This run uses the IHP SG13G2 PDK with a modified .lib file. The gates' delay, capacitance and power values were changed, so the results differ from those of the original IHP SG13G2. The other PDK files (.lef, .gds, wire RC) are unchanged.

### src/rtl/ncl_dr_source.sv
// ncl_dr_source
//   Clocked-to-NCL boundary source. Buffers binary operand pairs in a small
//   FIFO and presents them to the NCL array as dual-rail DATA/NULL wavefronts.
//   It advances on the array's completion acknowledge, counts delivered
//   tokens and flags a stalled handshake phase.
//
// Ports
//   clk       system clock, all state on rising edge
//   init      synchronous active-high reset (shared with the NCL gate init)
//   in_valid  operand pair offered
//   in_ready  FIFO can accept (not full)
//   in_a      binary operand A, W lanes
//   in_b      binary operand B, W lanes
//   A         dual-rail A, lane i = A[2i+1:2i], 10 = one, 01 = zero, 00 = NULL
//   B         dual-rail B, same encoding
//   ack       asynchronous completion acknowledge (1 = request data, 0 = request null)
//   tokens    completed DATA wavefront count, wraps
//   err       sticky handshake-timeout flag
//
// state  | meaning
// IDLE   | bus NULL, waiting for ack_s=1 and a queued pair
// SEND   | DATA held on bus, waiting for ack_s=0
// RETURN | NULL held on bus, waiting for ack_s=1
module ncl_dr_source #(
  parameter int W       = 1,
  parameter int DEPTH   = 4,
  parameter int TIMEOUT = 1024
) (
  input  logic           clk,
  input  logic           init,
  input  logic           in_valid,
  output logic           in_ready,
  input  logic [W-1:0]   in_a,
  input  logic [W-1:0]   in_b,
  output logic [2*W-1:0] A,
  output logic [2*W-1:0] B,
  input  logic           ack,
  output logic [15:0]    tokens,
  output logic           err
);

  localparam int AW = $clog2(DEPTH);
  localparam int CW = $clog2(TIMEOUT + 1);
  localparam logic [CW-1:0] CNT_LIM = CW'(TIMEOUT - 1);

  typedef enum logic [1:0] {S_IDLE, S_SEND, S_RETURN} state_t;

  function automatic logic [2*W-1:0] dr_enc(input logic [W-1:0] v);
    logic [2*W-1:0] r;
    r = '0;
    for (int i = 0; i < W; i++) begin
      r[2*i+1] = v[i];
      r[2*i]   = ~v[i];
    end
    return r;
  endfunction

  // ack synchroniser
  logic ack_meta_q, ack_s_q;

  always_ff @(posedge clk) begin
    if (init) begin
      ack_meta_q <= 1'b0;
      ack_s_q    <= 1'b0;
    end else begin
      ack_meta_q <= ack;
      ack_s_q    <= ack_meta_q;
    end
  end

  // operand FIFO; pointers carry an extra wrap bit to tell full from empty
  logic [2*W-1:0] mem_q [DEPTH];
  logic [AW:0]    wr_ptr_q, rd_ptr_q;
  logic           full, empty, push, pop;
  logic [W-1:0]   head_a, head_b;

  assign full     = (wr_ptr_q[AW] != rd_ptr_q[AW]) && (wr_ptr_q[AW-1:0] == rd_ptr_q[AW-1:0]);
  assign empty    = (wr_ptr_q == rd_ptr_q);
  assign push     = in_valid && !full;
  assign in_ready = !full;
  assign {head_a, head_b} = mem_q[rd_ptr_q[AW-1:0]];

  always_ff @(posedge clk) begin
    if (push) mem_q[wr_ptr_q[AW-1:0]] <= {in_a, in_b};
  end

  always_ff @(posedge clk) begin
    if (init) begin
      wr_ptr_q <= '0;
      rd_ptr_q <= '0;
    end else begin
      if (push) wr_ptr_q <= wr_ptr_q + (AW+1)'(1);
      if (pop)  rd_ptr_q <= rd_ptr_q + (AW+1)'(1);
    end
  end

  // handshake FSM
  state_t         state_q, state_d;
  logic [2*W-1:0] a_q, a_d, b_q, b_d;
  logic [15:0]    tokens_q, tokens_d;
  logic [CW-1:0]  cnt_q, cnt_d;
  logic           err_q, err_d;

  always_ff @(posedge clk) begin
    if (init) begin
      state_q  <= S_IDLE;
      a_q      <= '0;
      b_q      <= '0;
      tokens_q <= '0;
      cnt_q    <= '0;
      err_q    <= 1'b0;
    end else begin
      state_q  <= state_d;
      a_q      <= a_d;
      b_q      <= b_d;
      tokens_q <= tokens_d;
      cnt_q    <= cnt_d;
      err_q    <= err_d;
    end
  end

  always_comb begin
    state_d  = state_q;
    a_d      = a_q;
    b_d      = b_q;
    tokens_d = tokens_q;
    err_d    = err_q;
    pop      = 1'b0;
    // saturate at the limit so err stays set without the counter wrapping
    cnt_d    = (cnt_q == CNT_LIM) ? cnt_q : cnt_q + CW'(1);
    case (state_q)
      S_IDLE: begin
        cnt_d = '0;
        if (ack_s_q && !empty) begin
          pop     = 1'b1;
          a_d     = dr_enc(head_a);
          b_d     = dr_enc(head_b);
          state_d = S_SEND;
        end
      end
      S_SEND: begin
        if (cnt_q == CNT_LIM) err_d = 1'b1;
        if (!ack_s_q) begin
          a_d      = '0;
          b_d      = '0;
          tokens_d = tokens_q + 16'd1;
          cnt_d    = '0;
          state_d  = S_RETURN;
        end
      end
      S_RETURN: begin
        if (cnt_q == CNT_LIM) err_d = 1'b1;
        if (ack_s_q) state_d = S_IDLE;
      end
      default: state_d = S_IDLE;
    endcase
  end

  assign A      = a_q;
  assign B      = b_q;
  assign tokens = tokens_q;
  assign err    = err_q;

endmodule

### config.mk
export PLATFORM = ihp-sg13g2
export DESIGN_NAME = ncl_dr_source
export DESIGN_NICKNAME = d
export VERILOG_FILES = /design/src/rtl/ncl_dr_source.sv
export SDC_FILE = /design/constraint.sdc
export NUM_CORES = 1
export LEC_CHECK = 0
export ABC_AREA = 1
export BUFFER_PORTS_ARGS = -buffer_cell sg13g2_buf_2
export CORE_UTILIZATION = 38
export DETAILED_ROUTE_END_ITERATION = 16
export LIB_FILES = /design/modified/sg13g2_stdcell_typ_1p20V_25C.lib
export PLACE_DENSITY = 0.56
export RECOVER_POWER = 50
export SYNTH_ARGS = -nofsm -noshare
export SYNTH_HDL_FRONTEND = slang
export SYNTH_SLANG_ARGS = --single-unit
### constraint.sdc
create_clock -name clk -period 1.55 [get_ports clk]
set_input_delay 0.31 -clock clk [delete_from_list [all_inputs] [get_ports clk]]
set_output_delay 0.31 -clock clk [all_outputs]
set_load 0.01 [all_outputs]
### ihp-sg13g2_excerpts/config.mk
# From ihp-sg13g2/config.mk (excerpt)
# The design's config.mk overrides what is set with ?=.
export DONT_USE_CELLS += \
sg13g2_lgcp_1 \
sg13g2_sighold \
sg13g2_slgcp_1 \
sg13g2_dfrbp_2
export CORE_MARGIN ?= 17.5
export PLACE_DENSITY ?= 0.65
export MIN_ROUTING_LAYER    ?= Metal2
export MAX_ROUTING_LAYER    ?= Metal5
### ihp-sg13g2_excerpts/tech.lef
# From ihp-sg13g2/lef/sg13g2_tech.lef (excerpt)
LAYER Metal1
  TYPE ROUTING ;
  DIRECTION HORIZONTAL ;
  PITCH 0.42 ;
  WIDTH 0.16 ;
END Metal1
LAYER Metal2
  TYPE ROUTING ;
  DIRECTION VERTICAL ;
  PITCH 0.48 ;
  WIDTH 0.20 ;
END Metal2
LAYER Metal3
  TYPE ROUTING ;
  DIRECTION HORIZONTAL ;
  PITCH 0.42 ;
  WIDTH 0.20 ;
END Metal3
LAYER Metal4
  TYPE ROUTING ;
  DIRECTION VERTICAL ;
  PITCH 0.48 ;
  WIDTH 0.20 ;
END Metal4
LAYER Metal5
  TYPE ROUTING ;
  DIRECTION HORIZONTAL ;
  PITCH 0.42 ;
  WIDTH 0.20 ;
END Metal5
# From ihp-sg13g2/lef/sg13g2_stdcell.lef (excerpt)
SITE CoreSite
  CLASS CORE ;
  SIZE 0.48 BY 3.78 ;
END CoreSite
### ihp-sg13g2_excerpts/setRC.tcl
# From ihp-sg13g2/setRC.tcl (excerpt)
# Resistance in kohm and capacitance in pF, per um of wire. Final timing uses extracted values instead.
set_layer_rc -layer Metal2 -resistance 2.53519E-03 -capacitance 1.69121E-04
set_layer_rc -layer Metal3 -resistance 1.54329E-03 -capacitance 1.82832E-04
set_layer_rc -layer Metal4 -resistance 6.31424E-04 -capacitance 1.66454E-04
set_layer_rc -layer Metal5 -resistance 6.84051E-04 -capacitance 8.57431E-05
set_wire_rc -signal -resistance 2.07259E-03 -capacitance 1.73072E-04
set_wire_rc -clock -resistance 2.48603E-03 -capacitance 1.44812E-04
### ihp-sg13g2_excerpts/modified/cells.lib
/* modified .lib (not the original values) */
/* An excerpt, not the whole library; the values are the modified ones that the flow read. Cells:
   for some kinds of gate, the type with the most instances after synthesis (run 1). It also covers
   part of the worst setup path after layout (run 1). Delay tables are given for some arcs of that
   path, cut to the rows and columns near its slews and loads. Further tables are examples, with
   their first few index points only. Other cells, attributes and tables are omitted. */
/* /design/modified/sg13g2_stdcell_typ_1p20V_25C.lib (modified) */
library (sg13g2_stdcell_typ_1p20V_25C) {
  delay_model : table_lookup;
  capacitive_load_unit (1,pf);
  leakage_power_unit : "1pW";
  time_unit : "1ns";
  voltage_unit : "1V";
  nom_voltage : 1.2;
  power_lut_template (POWER_7x7ds1) {
    variable_1 : input_transition_time;
    variable_2 : total_output_net_capacitance;
  }
  lu_table_template (TIMING_DELAY_7x7ds1) {
    variable_1 : input_net_transition;
    variable_2 : total_output_net_capacitance;
  }
  power_lut_template (passive_POWER_7x1ds1) {
    variable_1 : input_transition_time;
  }
  cell (sg13g2_a21oi_1) {
    area : 9.072;
    cell_leakage_power : 152.254;
    pin (Y) {
      direction : "output";
      function : "!((A1*A2)+B1)";
      max_capacitance : 0.3;
      timing () {
        related_pin : "A1";
        timing_sense : negative_unate;
        timing_type : combinational;
        cell_rise (TIMING_DELAY_7x7ds1) {
          index_1 ("0.0186, 0.0966");
          index_2 ("0.001, 0.0234");
          values ( \
            "0.0262697, 0.100074", \
            "0.0406828, 0.118251" \
          );
        }
      }
      internal_power () {
        related_pin : "B1";
        rise_power (POWER_7x7ds1) {
          index_1 ("0.0186, 0.0966, 0.174");
          index_2 ("0.001, 0.0234, 0.039");
          values ( \
            "0.00341741, 0.00409925, 0.00403636", \
            "0.00332683, 0.00372002, 0.00379321", \
            "0.0035615, 0.00360336, 0.00369404" \
          );
        }
      }
    }
    pin (A1) {
      direction : "input";
      capacitance : 0.00253169;
    }
    pin (A2) {
      direction : "input";
      capacitance : 0.00256157;
    }
    pin (B1) {
      direction : "input";
      capacitance : 0.00241776;
    }
  }
  cell (sg13g2_and2_1) {
    area : 9.072;
    cell_leakage_power : 253.202;
    pin (X) {
      direction : "output";
      function : "(A*B)";
      max_capacitance : 0.3;
      timing () {
        related_pin : "A";
        timing_sense : positive_unate;
        timing_type : combinational;
        cell_rise (TIMING_DELAY_7x7ds1) {
          index_1 ("0.0186, 0.0966");
          index_2 ("0.001, 0.0234, 0.039");
          values ( \
            "0.0377896, 0.0769967, 0.101907", \
            "0.0561377, 0.0958996, 0.120767" \
          );
        }
      }
    }
    pin (A) {
      direction : "input";
      capacitance : 0.00264426;
    }
    pin (B) {
      direction : "input";
      capacitance : 0.00263756;
    }
  }
  cell (sg13g2_buf_1) {
    area : 7.2576;
    cell_leakage_power : 145.618;
    pin (X) {
      direction : "output";
      function : "A";
      max_capacitance : 0.3;
      timing () {
        related_pin : "A";
        timing_sense : positive_unate;
        timing_type : combinational;
        cell_fall (TIMING_DELAY_7x7ds1) {
          index_1 ("0.0186, 0.0966");
          index_2 ("0.0234, 0.039");
          values ( \
            "0.0981808, 0.129924", \
            "0.129344, 0.161147" \
          );
        }
      }
    }
    pin (A) {
      direction : "input";
      capacitance : 0.00199178;
    }
  }
  cell (sg13g2_dfrbpq_1) {
    area : 48.9888;
    cell_leakage_power : 862.772;
    pin (Q) {
      direction : "output";
      function : "IQ";
      max_capacitance : 0.3;
      timing () {
        related_pin : "CLK";
        timing_sense : non_unate;
        timing_type : rising_edge;
        cell_rise (TIMING_DELAY_7x7ds1) {
          index_1 ("0.0186, 0.0966");
          index_2 ("0.001, 0.0234");
          values ( \
            "0.143807, 0.203832", \
            "0.178372, 0.238926" \
          );
        }
      }
    }
    pin (CLK) {
      direction : "input";
      capacitance : 0.0025758;
      internal_power () {
        rise_power (passive_POWER_7x1ds1) {
          index_1 ("0.0186, 0.0966");
          values ( \
            "0.0121515, 0.0117266" \
          );
        }
      }
    }
    pin (D) {
      direction : "input";
      capacitance : 0.00132025;
    }
    pin (RESET_B) {
      direction : "input";
      capacitance : 0.00473059;
    }
    ff (IQ,IQN) {
      clear : "RESET_B'";
      clocked_on : "CLK";
      next_state : "D";
    }
  }
  cell (sg13g2_inv_1) {
    area : 5.4432;
    cell_leakage_power : 83.1642;
    pin (Y) {
      direction : "output";
      function : "!(A)";
      max_capacitance : 0.3;
    }
    pin (A) {
      direction : "input";
      capacitance : 0.00246601;
    }
  }
  cell (sg13g2_inv_2) {
    area : 7.2576;
    pin (Y) {
      direction : "output";
      function : "!(A)";
      max_capacitance : 0.6;
      timing () {
        related_pin : "A";
        timing_sense : negative_unate;
        timing_type : combinational;
        cell_rise (TIMING_DELAY_7x7ds1) {
          index_1 ("0.0186, 0.0966, 0.174");
          index_2 ("0.001, 0.0468");
          values ( \
            "0.00983499, 0.0463662", \
            "0.0185149, 0.0696938", \
            "0.0227296, 0.0880578" \
          );
        }
      }
    }
    pin (A) {
      direction : "input";
      capacitance : 0.0048804;
    }
  }
  cell (sg13g2_nand2_1) {
    area : 7.2576;
    cell_leakage_power : 112.119;
    pin (Y) {
      direction : "output";
      function : "!(A*B)";
      max_capacitance : 0.3;
      internal_power () {
        related_pin : "B";
        rise_power (POWER_7x7ds1) {
          index_1 ("0.0186, 0.0966");
          index_2 ("0.001, 0.0234");
          values ( \
            "0.00214833, 0.00231082", \
            "0.00198032, 0.00216089" \
          );
        }
      }
    }
    pin (A) {
      direction : "input";
      capacitance : 0.00303023;
    }
    pin (B) {
      direction : "input";
      capacitance : 0.00312703;
    }
  }
  cell (sg13g2_nand2b_1) {
    area : 9.072;
    pin (Y) {
      direction : "output";
      function : "!(!A_N*B)";
      max_capacitance : 0.3;
      timing () {
        related_pin : "A_N";
        timing_sense : positive_unate;
        timing_type : combinational;
        cell_fall (TIMING_DELAY_7x7ds1) {
          index_1 ("0.0186, 0.0966, 0.174");
          index_2 ("0.001, 0.0234, 0.039");
          values ( \
            "0.0463612, 0.117428, 0.164846", \
            "0.070195, 0.1417, 0.189233", \
            "0.0849816, 0.156707, 0.204241" \
          );
        }
      }
    }
    pin (A_N) {
      direction : "input";
      capacitance : 0.00235429;
    }
    pin (B) {
      direction : "input";
      capacitance : 0.00317664;
    }
  }
  cell (sg13g2_nand3_1) {
    area : 9.072;
    pin (Y) {
      direction : "output";
      function : "!(A*B*C)";
      max_capacitance : 0.3;
      timing () {
        related_pin : "A";
        timing_sense : negative_unate;
        timing_type : combinational;
        cell_fall (TIMING_DELAY_7x7ds1) {
          index_1 ("0.0186, 0.0966");
          index_2 ("0.001, 0.0234, 0.039");
          values ( \
            "0.0325079, 0.13338, 0.202246", \
            "0.0513712, 0.16064, 0.229899" \
          );
        }
      }
    }
    pin (A) {
      direction : "input";
      capacitance : 0.00302376;
    }
    pin (B) {
      direction : "input";
      capacitance : 0.00315996;
    }
    pin (C) {
      direction : "input";
      capacitance : 0.00312813;
    }
  }
  cell (sg13g2_nor2_1) {
    area : 7.2576;
    cell_leakage_power : 92.0451;
    pin (Y) {
      direction : "output";
      function : "!(A+B)";
      max_capacitance : 0.3;
    }
    pin (A) {
      direction : "input";
      capacitance : 0.00337515;
    }
    pin (B) {
      direction : "input";
      capacitance : 0.00324016;
    }
  }
  cell (sg13g2_nor2_2) {
    area : 10.8864;
    pin (Y) {
      direction : "output";
      function : "!(A+B)";
      max_capacitance : 0.3;
      timing () {
        related_pin : "B";
        timing_sense : negative_unate;
        timing_type : combinational;
        cell_rise (TIMING_DELAY_7x7ds1) {
          index_1 ("0.0966, 0.174");
          index_2 ("0.001, 0.0234, 0.039");
          values ( \
            "0.0510691, 0.13191, 0.178126", \
            "0.0615245, 0.159997, 0.210301" \
          );
        }
      }
    }
    pin (A) {
      direction : "input";
      capacitance : 0.00644169;
    }
    pin (B) {
      direction : "input";
      capacitance : 0.0062208;
    }
  }
  cell (sg13g2_o21ai_1) {
    area : 9.072;
    cell_leakage_power : 168.431;
    pin (Y) {
      direction : "output";
      function : "!((A1+A2)*B1)";
      max_capacitance : 0.3;
      timing () {
        related_pin : "A1";
        timing_sense : negative_unate;
        timing_type : combinational;
        cell_rise (TIMING_DELAY_7x7ds1) {
          index_1 ("0.0186, 0.0966, 0.174");
          index_2 ("0.001, 0.0234, 0.039");
          values ( \
            "0.0601573, 0.201264, 0.297886", \
            "0.0858135, 0.230429, 0.327305", \
            "0.102496, 0.255389, 0.352619" \
          );
        }
      }
    }
    pin (A1) {
      direction : "input";
      capacitance : 0.00414701;
    }
    pin (A2) {
      direction : "input";
      capacitance : 0.00410894;
    }
    pin (B1) {
      direction : "input";
      capacitance : 0.00394784;
    }
  }
  cell (sg13g2_tiehi) {
    area : 7.2576;
    cell_leakage_power : 91.1638;
    pin (L_HI) {
      direction : "output";
      function : "1";
    }
  }
  cell (sg13g2_xor2_1) {
    area : 14.5152;
    cell_leakage_power : 362.241;
    pin (X) {
      direction : "output";
      function : "(A^B)";
      max_capacitance : 0.3;
      timing () {
        related_pin : "A";
        timing_sense : non_unate;
        timing_type : combinational;
        cell_rise (TIMING_DELAY_7x7ds1) {
          index_1 ("0.0186, 0.0966");
          index_2 ("0.001, 0.0234, 0.039");
          values ( \
            "0.0346485, 0.112494, 0.165809", \
            "0.0515304, 0.132023, 0.185512" \
          );
        }
      }
    }
    pin (A) {
      direction : "input";
      capacitance : 0.00672197;
    }
    pin (B) {
      direction : "input";
      capacitance : 0.00600866;
    }
  }
}
Results with the modified .lib:
# Word level (Yosys, flattened, before mapping)
# Memory sizes are Yosys's and may differ from the RTL's. A register that Yosys moved wholly into a read port is not among the register bits.
# Index checks and enable logic that the tools add are counted.
classes:
  n_addsub: 4
  reduce_logical: 12
  mux: 18
  n_bitwise: 3
  eq_ne: 9
op_table:
  columns: ["operator", "count"]
  rows:
  - ["two-way mux 11 bit", 2]
  - ["one-hot mux 11 bit (2 select lines)", 1]
  - ["adder 16 x 1 -> 16 bit, second input constant", 1]
  - ["two-way mux 2 bit", 8]
  - ["adder 11 x 1 -> 11 bit, second input constant", 1]
  - ["== test 11 x 10 -> 1 bit, second input constant", 1]
  - ["one-hot mux 2 bit (2 select lines)", 2]
  - ["adder 3 x 1 -> 3 bit, second input constant", 2]
  - ["inequality test 2 bit, second input constant", 3]
  - ["one-hot mux 2 bit (3 select lines)", 1]
  - ["AND reduction 3 bit", 2]
  - ["two-way mux 1 bit", 4]
  - ["AND reduction 2 bit", 2]
  - ["== test 3 bit", 1]
  - ["logical AND 1 bit", 3]
  - ["inverter 1 bit", 3]
  - ["== test 2 x 1 -> 1 bit, second input constant", 1]
  - ["== test 2 bit", 1]
  - ["== test 2 bit, second input constant", 1]
  - ["zero test 1 bit", 2]
  - ["zero test 2 bit", 1]
  - ["nonzero test 2 bit", 1]
  - ["OR reduction 2 bit", 1]
  - ["inequality test 1 bit", 1]
totals:
  n_memories: 1
  input_bits: 6
  out_inout_bits: 22
  register_bits: 42
  word_cells: 57
  ramBits: 8
mem_list:
  columns: ["name", "words", "width", "rd", "rd_clocked_by_memory_dff", "write_ports", "line_no", "text"]
  rows:
  - ["mem_q", 4, 2, 1, 1, 1, "72", "logic [2*W-1:0] mem_q [DEPTH];"]

# Logic depth before layout (Yosys ltp)
# Gate-level depths: netlist (run 1).
depth:
  word_depth: 7
  ltp_mapped: 15
  mapped_depth_nobuf: 14

# Worst setup path after synthesis (run 1)
# Ideal clock, no wire load.
synth_timing:
  path_kind: "register to register"
  from: "register cnt_q[0]"
  to: "register err_q (netlist: err)"
  period_less_slack_ps: 936
  path_buffers: 0
  path_stages_with_launch: 14
  setup_time_ps: 116
  path_slack_ps: 614
  t_arrival_ps: 821
  t_required_ps: 1434
  path_cell_list: "dfrbpq_1 nand3_1 nor2_2 nand2_2 inv_2 nand2_2 inv_2 nand2_2 inv_2 nand3_1 nand2b_1 inv_2 nand2_2 o21ai_1"
synth_between:
  elab_chain_cells: 2
synth_rtl:
  columns: ["element", "line_no", "text"]
  rows:
  - ["start, declared", "101", "logic [CW-1:0] cnt_q, cnt_d;"]
  - ["start signal, assigned", "117", "cnt_q <= cnt_d;"]
  - ["== test 11 x 10 -> 1 bit", "142, 152", null]
  - ["AND reduction 2 bit (no line)", null, null]
  - ["end signal, assigned", "118", "err_q <= err_d;"]
  - ["end, declared", "102", "logic err_q, err_d;"]
# Every way passes these cells.
# A chain may end at the register's enable or synchronous reset.

# Worst setup path in the final report (run 1)
layout_timing:
  from: "register cnt_q[0]"
  to: "register cnt_q[1]"
layout_between:
  elab_chain_cells: 4
  elab_cells_between_ends: 5
  cone_classes: "add/sub: 1; eq/ne: 1; mux: 3"
layout_rtl:
  columns: ["element", "line_no", "text"]
  rows:
  - ["adder 11 x 1 -> 11 bit or == test 11 x 10 -> 1 bit (tied branches)", "130", "cnt_d = (cnt_q == CNT_LIM) ? cnt_q : cnt_q + CW'(1);"]
  - ["two-way mux 11 bit *", "130", null]
  - ["two-way mux 11 bit", "143", "if (!ack_s_q) begin"]
  - ["one-hot mux 11 bit (2 select lines) *", "131", "case (state_q)"]
# Mark *: on every way between the ends. The rest lies on a longest branch, timed or not.

# The excerpt's cells in the synthesized netlist (run 1)
synth_cells_by_type:
  columns: ["cell_type", "count", "area_um2"]
  rows:
  - ["dfrbpq_1", 52, 2547.4]
  - ["inv_1", 44, 239.5]
  - ["nand2_1", 38, 275.8]
  - ["a21oi_1", 33, 299.4]
  - ["nor2_1", 24, 174.2]
  - ["o21ai_1", 13, 117.9]
  - ["nand2b_1", 8, 72.6]
  - ["xor2_1", 6, 87.1]
  - ["and2_1", 5, 45.4]
  - ["buf_1", 5, 36.3]
  - ["nand3_1", 4, 36.3]
  - ["inv_2", 4, 29.0]
  - ["nor2_2", 1, 10.9]
  - ["tiehi", 1, 7.3]
  - ["types not in the excerpt (10)", 32, 346.5]
  - ["total", 270, 4325.5]

# Cell delays on the worst setup path of the routed design (run 1)
# Extracted parasitics: loads include the wires, and delays are computed at the effective capacitance, not at the whole load.
layout_path_start:
  path_kind: "register to register"
  launch_clock_arrival_ns: 0.1982
layout_path_arcs:
  columns: ["cell_type", "arc", "edge_in_out", "wire_delay_in_ns", "in_slew_ns", "fanout", "load_pF", "arc_delay_ns", "t_out_ns"]
  rows:
  - ["dfrbpq_1", "CLK->Q", "rise->rise", 0.0000, 0.0427, 4, 0.0191, 0.2029, 0.4011]
  - ["nand3_1", "A->Y", "rise->fall", 0.0002, 0.0782, 2, 0.0132, 0.1054, 0.5066]
  - ["nor2_2", "B->Y", "fall->rise", 0.0001, 0.0988, 2, 0.0145, 0.1004, 0.6070]
  - ["nand2_2", "A->Y", "rise->fall", 0.0002, 0.0851, 2, 0.0119, 0.0545, 0.6617]
  - ["inv_2", "A->Y", "fall->rise", 0.0000, 0.0415, 1, 0.0072, 0.0178, 0.6796]
  - ["nand2_2", "A->Y", "rise->fall", 0.0000, 0.0140, 2, 0.0134, 0.0395, 0.7192]
  - ["inv_2", "A->Y", "fall->rise", 0.0001, 0.0404, 1, 0.0063, 0.0170, 0.7363]
  - ["nand2_2", "A->Y", "rise->fall", 0.0000, 0.0131, 2, 0.0122, 0.0374, 0.7737]
  - ["inv_2", "A->Y", "fall->rise", 0.0001, 0.0374, 2, 0.0070, 0.0172, 0.7910]
  - ["nand3_1", "A->Y", "rise->fall", 0.0001, 0.0135, 3, 0.0105, 0.0737, 0.8647]
  - ["nand2b_1", "A_N->Y", "fall->fall", 0.0001, 0.0808, 1, 0.0051, 0.0785, 0.9433]
  - ["inv_2", "A->Y", "fall->rise", 0.0000, 0.0330, 3, 0.0142, 0.0227, 0.9661]
  - ["nand2_2", "A->Y", "rise->fall", 0.0000, 0.0205, 3, 0.0127, 0.0400, 1.0061]
  - ["buf_1", "A->X", "fall->fall", 0.0002, 0.0359, 8, 0.0298, 0.1178, 1.1241]
  - ["a21oi_1", "A1->Y", "fall->rise", 0.0005, 0.0893, 1, 0.0038, 0.0490, 1.1736]
layout_capture:
  t_arrival_ns: 1.1736
  t_required_ns: 1.6406
  path_slack_ns: 0.4669

Results with the modified .lib:
==> results of run 1 <==
-- flip-flops by register name, summed over array words and instances, names as in the netlist, named ones only --
signal	flops
wr_ptr_q	3
A	2
err	1
rd_ptr_q	3
B	2
tokens	16
ack_meta_q	1
cnt_q	11
mem_q	8
ack_s_q	1
state_q	2
-- metrics by stage --
step	util, %	instance area, um^2
floorplan	-	4700
global route	46.8	5070
CTS	47.2	5110
global placement	45.8	4950
finish	46.8	5070
detailed placement	45.8	4950
-- where the power goes --
part	internal [uW]	total (uW)	switching, uW
clock network	332	601	269
logic	65.9	135	69.3
registers	2100	2120	26.7
total	2490	2860	365
-- routing by layer --
layer	part of all wire [%]	up-vias	GRT usage [%]
Metal1	-	1025	-
Metal2	52	719	10.8
Metal3	47	16	7.65
Metal4	0.82	0	0
Metal5	0	-	0
-- cell type report --
| cell class | instances | area share [%] |
|---|---|---|
| sequential | 52 | 50.3 |
| multi-input combinational | 163 | 28.8 |
| tie | 52 | 7.45 |
| inverter | 48 | 5.30 |
| timing repair buffer | 35 | 5.23 |
| clock buffer | 9 | 2.58 |
| clock inverter | 4 | 0.430 |
-- worst max-delay path, stage by stage (launching register included) --
cell and delay, ns:
dfrbpq_1 0.20, nand3_1 0.11, nor2_2 0.10, nand2_2 0.05, inv_2 0.02, nand2_2 0.04
inv_2 0.02, nand2_2 0.04, inv_2 0.02, nand3_1 0.07, nand2b_1 0.08, inv_2 0.02
nand2_2 0.04, buf_1 0.12, a21oi_1 0.05
-- how the worst min path moves through the flow --
stage	to	cells after the start
after global routing	ack_meta_q	3
after floorplan	ack_s_q	2
after CTS	ack_meta_q	3
final	ack_s_q	2
after global placement	ack_s_q	2
after detailed placement	ack_s_q	2
-- synth_stat cells, drive strengths merged --
cell    instances
dfrbpq         52
inv            48
nand2          42
a21oi          33
nor2           25
o21ai          13
nor3           11
nand2b          8
buf             6
xor2            6
and2            5
nand3           4
nand4           4
xnor2           4
a22oi           2
and3            2
nor2b           2
and4            1
nand3b          1
tiehi           1
-- logic make-up after synthesis --
logic type	share of synthesized area, %
XOR/XNOR	3.36
AND/OR/NAND/NOR	20.2
AO/OA/AOI/OAI	10.1
other	0.168
buffers and inverters	7.26
flip-flops	58.9
==> key figures, run 1 <==
Run status
  • Run status: completed

Placed design
  • Port bufs: 27
  • Placer Congestion: 0.505
  • Pre-CTS setup slack: between 0.4 and 0.5 ns
  • Dpl cells: 350
  • Detailed Place HPWL: 4.64 mm

GRT
  • Largest net degree at the start of global routing: 9
  • Vias in the first global route: around 1,800
  • First-pass GRT wire length: 10.2 mm
  • Grt ovf: 0
  • Initial antenna violation count: 0
  • Total track usage: 4.52%

Min path
  • Tightest Hold Check Type: reg2reg
  • Hold path start: ack_meta_q

Die
  • Die ar.: roughly 20,000 um^2
  • TAP cells: 0
  • I/O pin count: 28
  • Die extent in x: 142 um
  • Row count: 27
  • Die H: about 140 um
  • Core Area: between 10,000 and 15,000 um^2
  • Initial Util: 40.0%

Synth
  • Synthesized flop and latch total: 52
  • Register area share after synthesis: 58.9%
  • Mapped cell area: 4330 um^2
  • Post-synth cell types: 24
  • Synth Area per Inst: 16.0 um^2
  • Synth top area cells: dfrbpq_1 (59%), a21oi_1 (6.9%), nand2_1 (6.4%)
  • Synth Warn #: 1
  • Cell taking the most area after synthesis: dfrbpq_1
  • Post-Syn Instances: 270
  • Yosys top cell area share: 58.9%

Clocking
  • Setup Fix Bufs, Post-CTS: 0
  • CTS tree: done
  • Reg clk slew, reported paths: approximately 0.04 ns
  • Clock root buffer: buf_4
  • H-tree levels: 3
  • Clock sinks: 52
  • Post_cts resized: 0
  • Hold_buf cts: 0
  • Worst-skew pair later-pin latency: 0.20 ns
  • Clock Path Buffers: 2
  • TritonCTS Buffers: 9

Detailed routing
  • WL Metal3: 2.83 mm
  • Drt pass-1 iters: 4
  • Metal2 Routed Length: between 3 and 4 mm
  • Routed vias: between 1,500 and 2,000
  • DRC viols: 0
  • Vias per inst: between 4 and 5
  • Routed WL: 5.97 mm
  • Initial DRC count: 59
  • ANT nets after route: 0
  • Routed WL per cell: 16.4 um
  • Metal4 wire len: 49 um

STA
  • Period minus WS final: 1.08 ns
  • Period utilization: 69.9%
  • Hold WS: between 0.2 and 0.25 ns
  • Clock skew after layout: 0.00398 ns
  • RSZ-0062 raised after global routing: false
  • Max-slew headroom: 94.2%
  • Max Clk Rate: 0.923 GHz
  • Max-fanout violation count: 0
  • Final Hold Fails: 0
  • Setup Total Neg Slack: 0 ns
  • Final max-slew violation count: 0
  • Worst-Margin Slew: approximately 0.14 ns
  • Endpoints failing setup: 0
  • Worst setup margin: 0.467 ns

Final layout
  • Fillers: slightly below 700
  • Commonest non-fill, non-tap cells in the layout: dfrbpq_1 (52), tiehi (52), inv_1 (48)
  • Share of post-route cells with drive strength above 1: between 6 and 7%
  • Nets: roughly 370
  • Register Area: approximately 2500 um^2
  • Finished Layout Cells: 363
  • Layout area overhead: 17.2%
  • Multi-input logic area: 1460 um^2
  • Antenna Diode Count: 0

Setup path
  • CP required: 1.64 ns
  • Reg-to-reg slack, setup: around 0.47 ns
  • Reg2Reg Capture Point: cnt_q[1]
  • Crit path max fanout: 8
  • Worst setup path start: cnt_q[0]
  • Kind of critical path: reg2reg
  • Startpoint Class: flop
  • Worst setup endpoint: cnt_q[1]
  • CP endpoint kind: flop
  • Worst Path Arrival: 1.17 ns
  • R2r startpoint: cnt_q[0]
  • Cells on worst reg2reg path: 14

Pwr
  • Overall power: 2860 uW
  • Worst vdd ir: 6450 uV
  • Leak pwr: 0.574 uW
  • PwrDens: 564 nW/um^2

Flow run
  • Maxcap violations: 0
Note: power is estimated with default switching activity, not from simulation.
==> inputs of run 2 (changes only) <==
- ABC_AREA: 1 -> 0
- PLACE_DENSITY: 0.56 -> 0.55
- clock period: 1.55 -> 1.05 ns (I/O delays scaled with it)
Results with the modified .lib:
==> run 2 against run 1 <==
Net effect:
- routed wire length is 14% higher
- global-route usage about the same
- synthesized cell count down 5.9%
- total power up 57%
- combinational power grew to 2.6 times the previous value
- sequential cell count unchanged
==> key figures, run 2 <==
Pwr
  • PwrDens: about 800 nW/um^2
  • Leak pwr: about 0.68 uW
  • Worst vdd ir: between 5000 and 6000 uV
  • Overall power: 4480 uW

Detailed routing
  • Drt pass-1 iters: 4
  • Routed vias: 1,834
  • Initial DRC count: 59
  • Vias per inst: 5.30
  • Routed WL per cell: ~20 um
  • ANT nets after route: 0
  • DRC viols: 0
  • Routed WL: about 7 mm

GRT
  • Total track usage: 4.55%
  • Initial antenna violation count: 0
  • Largest net degree at the start of global routing: 9
  • Grt ovf: 0
  • Vias in the first global route: 1,948
  • First-pass GRT wire length: 11.2 mm

Clocking
  • Clock Path Buffers: 2
  • Clock sinks: 52
  • H-tree levels: 3
  • Clock root buffer: buf_4
  • TritonCTS Buffers: 9
  • CTS tree: done
  • Setup Fix Bufs, Post-CTS: 0
  • Worst-skew pair later-pin latency: 0.21 ns
  • Reg clk slew, reported paths: 0.04 ns

Placed design
  • Area after DPL: 5440 um^2
  • Placer Congestion: ~0.46
  • Port bufs: 27
  • Detailed Place HPWL: 5.23 mm

Synth
  • Synthesized flop and latch total: 52
  • Synth top area cells: dfrbpq_1 (53%), mux2_1 (7.1%), a21oi_1 (3.4%)
  • Post-synth top cells: dfrbpq_1 (52), mux2_1 (19), nor2_1 (19)
  • Synth Warn #: 1
  • Yosys top cell area share: 52.5%
  • Cell taking the most area after synthesis: dfrbpq_1
  • Synth Area per Inst: ~19 um^2
  • Most frequent cell after synthesis: dfrbpq_1
  • Top FF cell, synth: dfrbpq_1
  • Mapped cell area: 4850 um^2
  • Post-synth cell types: 35
  • Register area share after synthesis: 52.5%
  • Post-Syn Instances: 254

Setup path
  • Startpoint Class: flop
  • CP required: ~0.84 ns
  • Crit path max fanout: 7
  • CP endpoint kind: output port
  • Worst Path Arrival: 0.76 ns
  • Kind of critical path: reg2out
  • Cells on worst reg2reg path: 5

Final layout
  • Nets: 350
  • Share of post-route cells with drive strength above 1: around 11%
  • Util after Layout: 44.9%
  • Layout area overhead: 14.0%
  • Commonest non-fill, non-tap cells in the layout: tiehi (52), dfrbpq_1 (48), buf_1 (32)
  • Finished Cell Area: between 5000 and 6000 um^2
  • Max FFs per register: 16
  • Most common cell after layout, fill and taps aside: tiehi
  • Antenna Diode Count: 0

STA
  • Period minus WS final: 0.967 ns
  • RSZ-0062 raised after global routing: false
  • Final max-slew violation count: 0
  • Period utilization: ~90%
  • Max-slew headroom: between 80% and 90%
  • Worst-Margin Slew: 0.253 ns
  • Clock skew after layout: 0.00395 ns
  • Setup Total Neg Slack: 0 ns
  • Hold WS: 0.144 ns
  • Final Hold Fails: 0
  • Endpoints failing setup: 0
  • Max Clk Rate: around 1.0 GHz
  • Max-fanout violation count: 0

Die
  • I/O pin count: 28
  • TAP cells: 0
  • Row count: 29
  • Initial Util: 39.4%
  • Die ar.: approximately 22,000 um^2
  • Die H: 148 um
  • Die extent in x: 148 um
  • Core Area: roughly 12,000 um^2

Min path
  • Depth of the worst hold-timing path: 2
  • Tightest Hold Check Type: in2reg

Flow run
  • Maxcap violations: 0

Run status
  • Run status: completed
run 2: per-layer routing:
| metal | up-vias | global-route usage [%] | share of wire [%] | wire length (um) |
|---|---|---|---|---|
| Metal1 | 1051 | - | - | - |
| Metal2 | 772 | 11.4 | 57 | 3860 |
| Metal3 | 11 | 7.26 | 43 | 2940 |
| Metal4 | 0 | 0 | 0.34 | 23 |
| Metal5 | - | 0 | 0 | 0 |
run 2: worst paths after layout:
check,slack (ns),end,start
worst max-delay path,0.08,in_ready,rd_ptr_q[2]
worst min-delay path,0.14,ack_meta_q,ack
worst max register to register,0.10,tokens[14],tokens[4]
worst min register to register,0.24,cnt_q[10],cnt_q[10]
run 2: worst max-delay path, stage by stage (launching register included):
cell and delay (ns):
dfrbpq_1 0.22, xor2_1 0.08, and3_1 0.14, inv_1 0.04, buf_2 0.07
run 2: logic make-up after synthesis:
| logic type | synth area share (%) |
|---|---|
| mux | 8.68 |
| compound gates | 5.76 |
| buf+inv | 4.97 |
| simple gates | 23.4 |
| xor+xnor | 4.49 |
| flops | 52.5 |
| other cells | 0.150 |
run 2: area by class of cell:
| type | count | area, um^2 |
|---|---|---|
| sequential | 52 | 2550 |
| clock buffer | 9 | 131 |
| timing repair buffer | 42 | 323 |
| clock inverter | 4 | 21.8 |
| multi-input combinational | 172 | 2040 |
| tie | 52 | 377 |
| fill | 759 | 6780 |
| inverter | 15 | 81.6 |
run 2: power by group:
part / switching (uW) / internal (uW)
Combinational: 149 / 205
Sequential: 76.5 / 3160
Clock: 407 / 490
run 2: timing repair:
item,CTS,global route
gates resized for setup,0,4
hold buffers,0,0
setup endpoints to repair,0,1
run 2: through the flow:
stage	worst slack [ns]	std cells
6_report	0.0831	346
5_1_grt	0.00344	346
4_1_cts	0.0271	346
3_5_place_dp	0.0993	333
3_3_place_gp	0.125	333
2_1_floorplan	0.155	305
==> inputs of run 3 (changes only) <==
- SETUP_SLACK_MARGIN: unset -> 0.2
Results with the modified .lib:
==> run 3 against run 2 <==
Net effect:
- global-route usage increased by 0.44 points
- combinational power is 34% higher
- register-to-register slack improved by 0.05 ns
- routed wire length up 15%
- die area unchanged
- setup slack gained 0.069 ns
- cell area grew 9.7%
- non-clock buffer count grew 51
- largest cell class unchanged
==> key figures, run 3 (synthesis results as in run 2) <==
STA
  • Final max-slew violation count: 0
  • Setup Total Neg Slack: 0 ns
  • Max-fanout violation count: 0
  • Final Hold Fails: 0
  • Max Clk Rate: approximately 1.1 GHz
  • RSZ-0062 raised after global routing: true
  • Endpoints failing setup: 0
  • Clock skew after layout: 0.00313 ns
  • Max-slew headroom: about 90%
  • Period utilization: 85.5%
  • Period minus WS final: 0.898 ns
  • Worst-Margin Slew: 0.225 ns

Detailed routing
  • Vias per inst: 5.18
  • DRC viols: 0
  • ANT nets after route: 0
  • Routed WL: about 8 mm
  • Routed WL per cell: 19.6 um
  • Initial DRC count: 95
  • Drt pass-1 iters: 4
  • Routed vias: 2,071

GRT
  • Largest net degree at the start of global routing: 9
  • Total track usage: 4.98%
  • Grt ovf: 0
  • Initial antenna violation count: 0
  • Vias in the first global route: 2,073
  • First-pass GRT wire length: 12.3 mm

Pwr
  • Sequential share of power: between 60% and 70%
  • PwrDens: 765 nW/um^2
  • Internal: 3980 uW
  • Net switching power: 668 uW
  • Leak pwr: ~0.64 uW
  • Worst vdd ir: 7730 uV
  • Combinational cell fraction of total power: between 10% and 20%
  • Overall power: 4640 uW
  • Clock power frac: between 20% and 30%
  • Net Sw Frac: 14.4%

Setup path
  • Cells on worst reg2reg path: 6
  • Worst Path Arrival: 1.00 ns
  • CP endpoint kind: flop
  • CP Cell Sequence: xnor2_1, and3_1, buf_1, nor4_2, buf_2, mux2_1
  • Kind of critical path: reg2reg
  • Startpoint Class: flop
  • Crit path max fanout: 3
  • CP required: 1.15 ns
  • Slowest cell on crit path: dfrbpq_2
  • Worst path max stage delay: 0.18 ns

Placed design
  • Placer Congestion: 0.465
  • Port bufs: 27
  • Detailed Place HPWL: 5.37 mm
  • Area after DPL: 5450 um^2

Final layout
  • Antenna Diode Count: 0
  • Most common cell after layout, fill and taps aside: buf_1
  • Layout area overhead: 25.1%
  • Commonest non-fill, non-tap cells in the layout: buf_1 (66), tiehi (52), dfrbpq_1 (35)
  • Max FFs per register: 16
  • Finished Cell Area: 6070 um^2
  • Share of post-route cells with drive strength above 1: 18.8%
  • Nets: 401

Die
  • I/O pin count: 28
  • Core Area: 12,300 um^2
  • TAP cells: 0
  • Die ar.: 21,900 um^2
  • Die H: 148 um
  • Initial Util: 39.4%
  • Die extent in x: 148 um
  • Row count: 29

Clocking
  • TritonCTS Buffers: 9
  • H-tree levels: 3
  • Worst-skew pair later-pin latency: 0.21 ns
  • CTS tree: done
  • Reg clk slew, reported paths: 0.04 ns
  • Clock root buffer: buf_4
  • Clock sinks: 52
  • Hold_buf cts: 0
  • Clock Path Buffers: 2

Min path
  • Tightest Hold Check Type: in2reg
  • Depth of the worst hold-timing path: 2

Flow run
  • Maxcap violations: 0

Run status
  • Run status: completed
run 3: final cells by class:
type	instances	area, um^2
repair buffers	93	789
flip-flops and latches	52	2580
clock inverters	4	21.8
tie cells	52	377
multi-input cells	172	2060
inverters	15	87.1
fillers	729	6240
clock buffers	12	152
run 3: metrics by stage:
| stage | utilization (%) | hold WS [ns] | instances | setup slack, ns |
|---|---|---|---|---|
| finish | 49.3 | 0.139 | 400 | 0.152 |
| global route | 49.3 | 0.107 | 400 | 0.0926 |
| CTS | 48.4 | 0.125 | 385 | 0.178 |
| detailed placement | 44.3 | 0.235 | 334 | 0.144 |
| global placement | 44.3 | 0.234 | 334 | 0.140 |
| floorplan | - | 0.219 | 305 | 0.208 |
run 3: critical path: cells and delay by family, from the launching register on:
kind,cells,cell delay (ns)
buf+inv,2,0.21
simple gates,2,0.20
flops,1,0.18
mux,1,0.14
xor+xnor,1,0.06
run 3: path summary, 6_finish.rpt:
check / end / startpoint / slack (ns)
max reg2reg: mem_q[2][1] / rd_ptr_q[1] / 0.15
min reg2reg: cnt_q[10] / cnt_q[10] / 0.24
min: ack_meta_q / ack / 0.14
max: mem_q[2][1] / rd_ptr_q[1] / 0.15
run 3: repair_timing:
action                                  4_1_cts  5_1_grt
pin swaps                                    12       14
setup buffers                                35       15
gates cloned                                  0        0
gates resized for setup                      22       12
endpoints found under the setup margin       25       34
run 3: power by group through the flow:
stage	clock network, uW	registers [uW]	logic, uW
2_1_floorplan	0	3240	314
5_1_grt	1070	3230	511
3_3_place_gp	0	3270	364
6_report	954	3220	472
3_5_place_dp	0	3270	367
4_1_cts	1000	3220	415
run 3: routing by layer:
metal	wire [um]	track usage [%]	share of wire, %
Metal4	41	0	0.52
Metal3	3280	7.94	42
Metal5	0	0	0
Metal2	4500	12.5	58
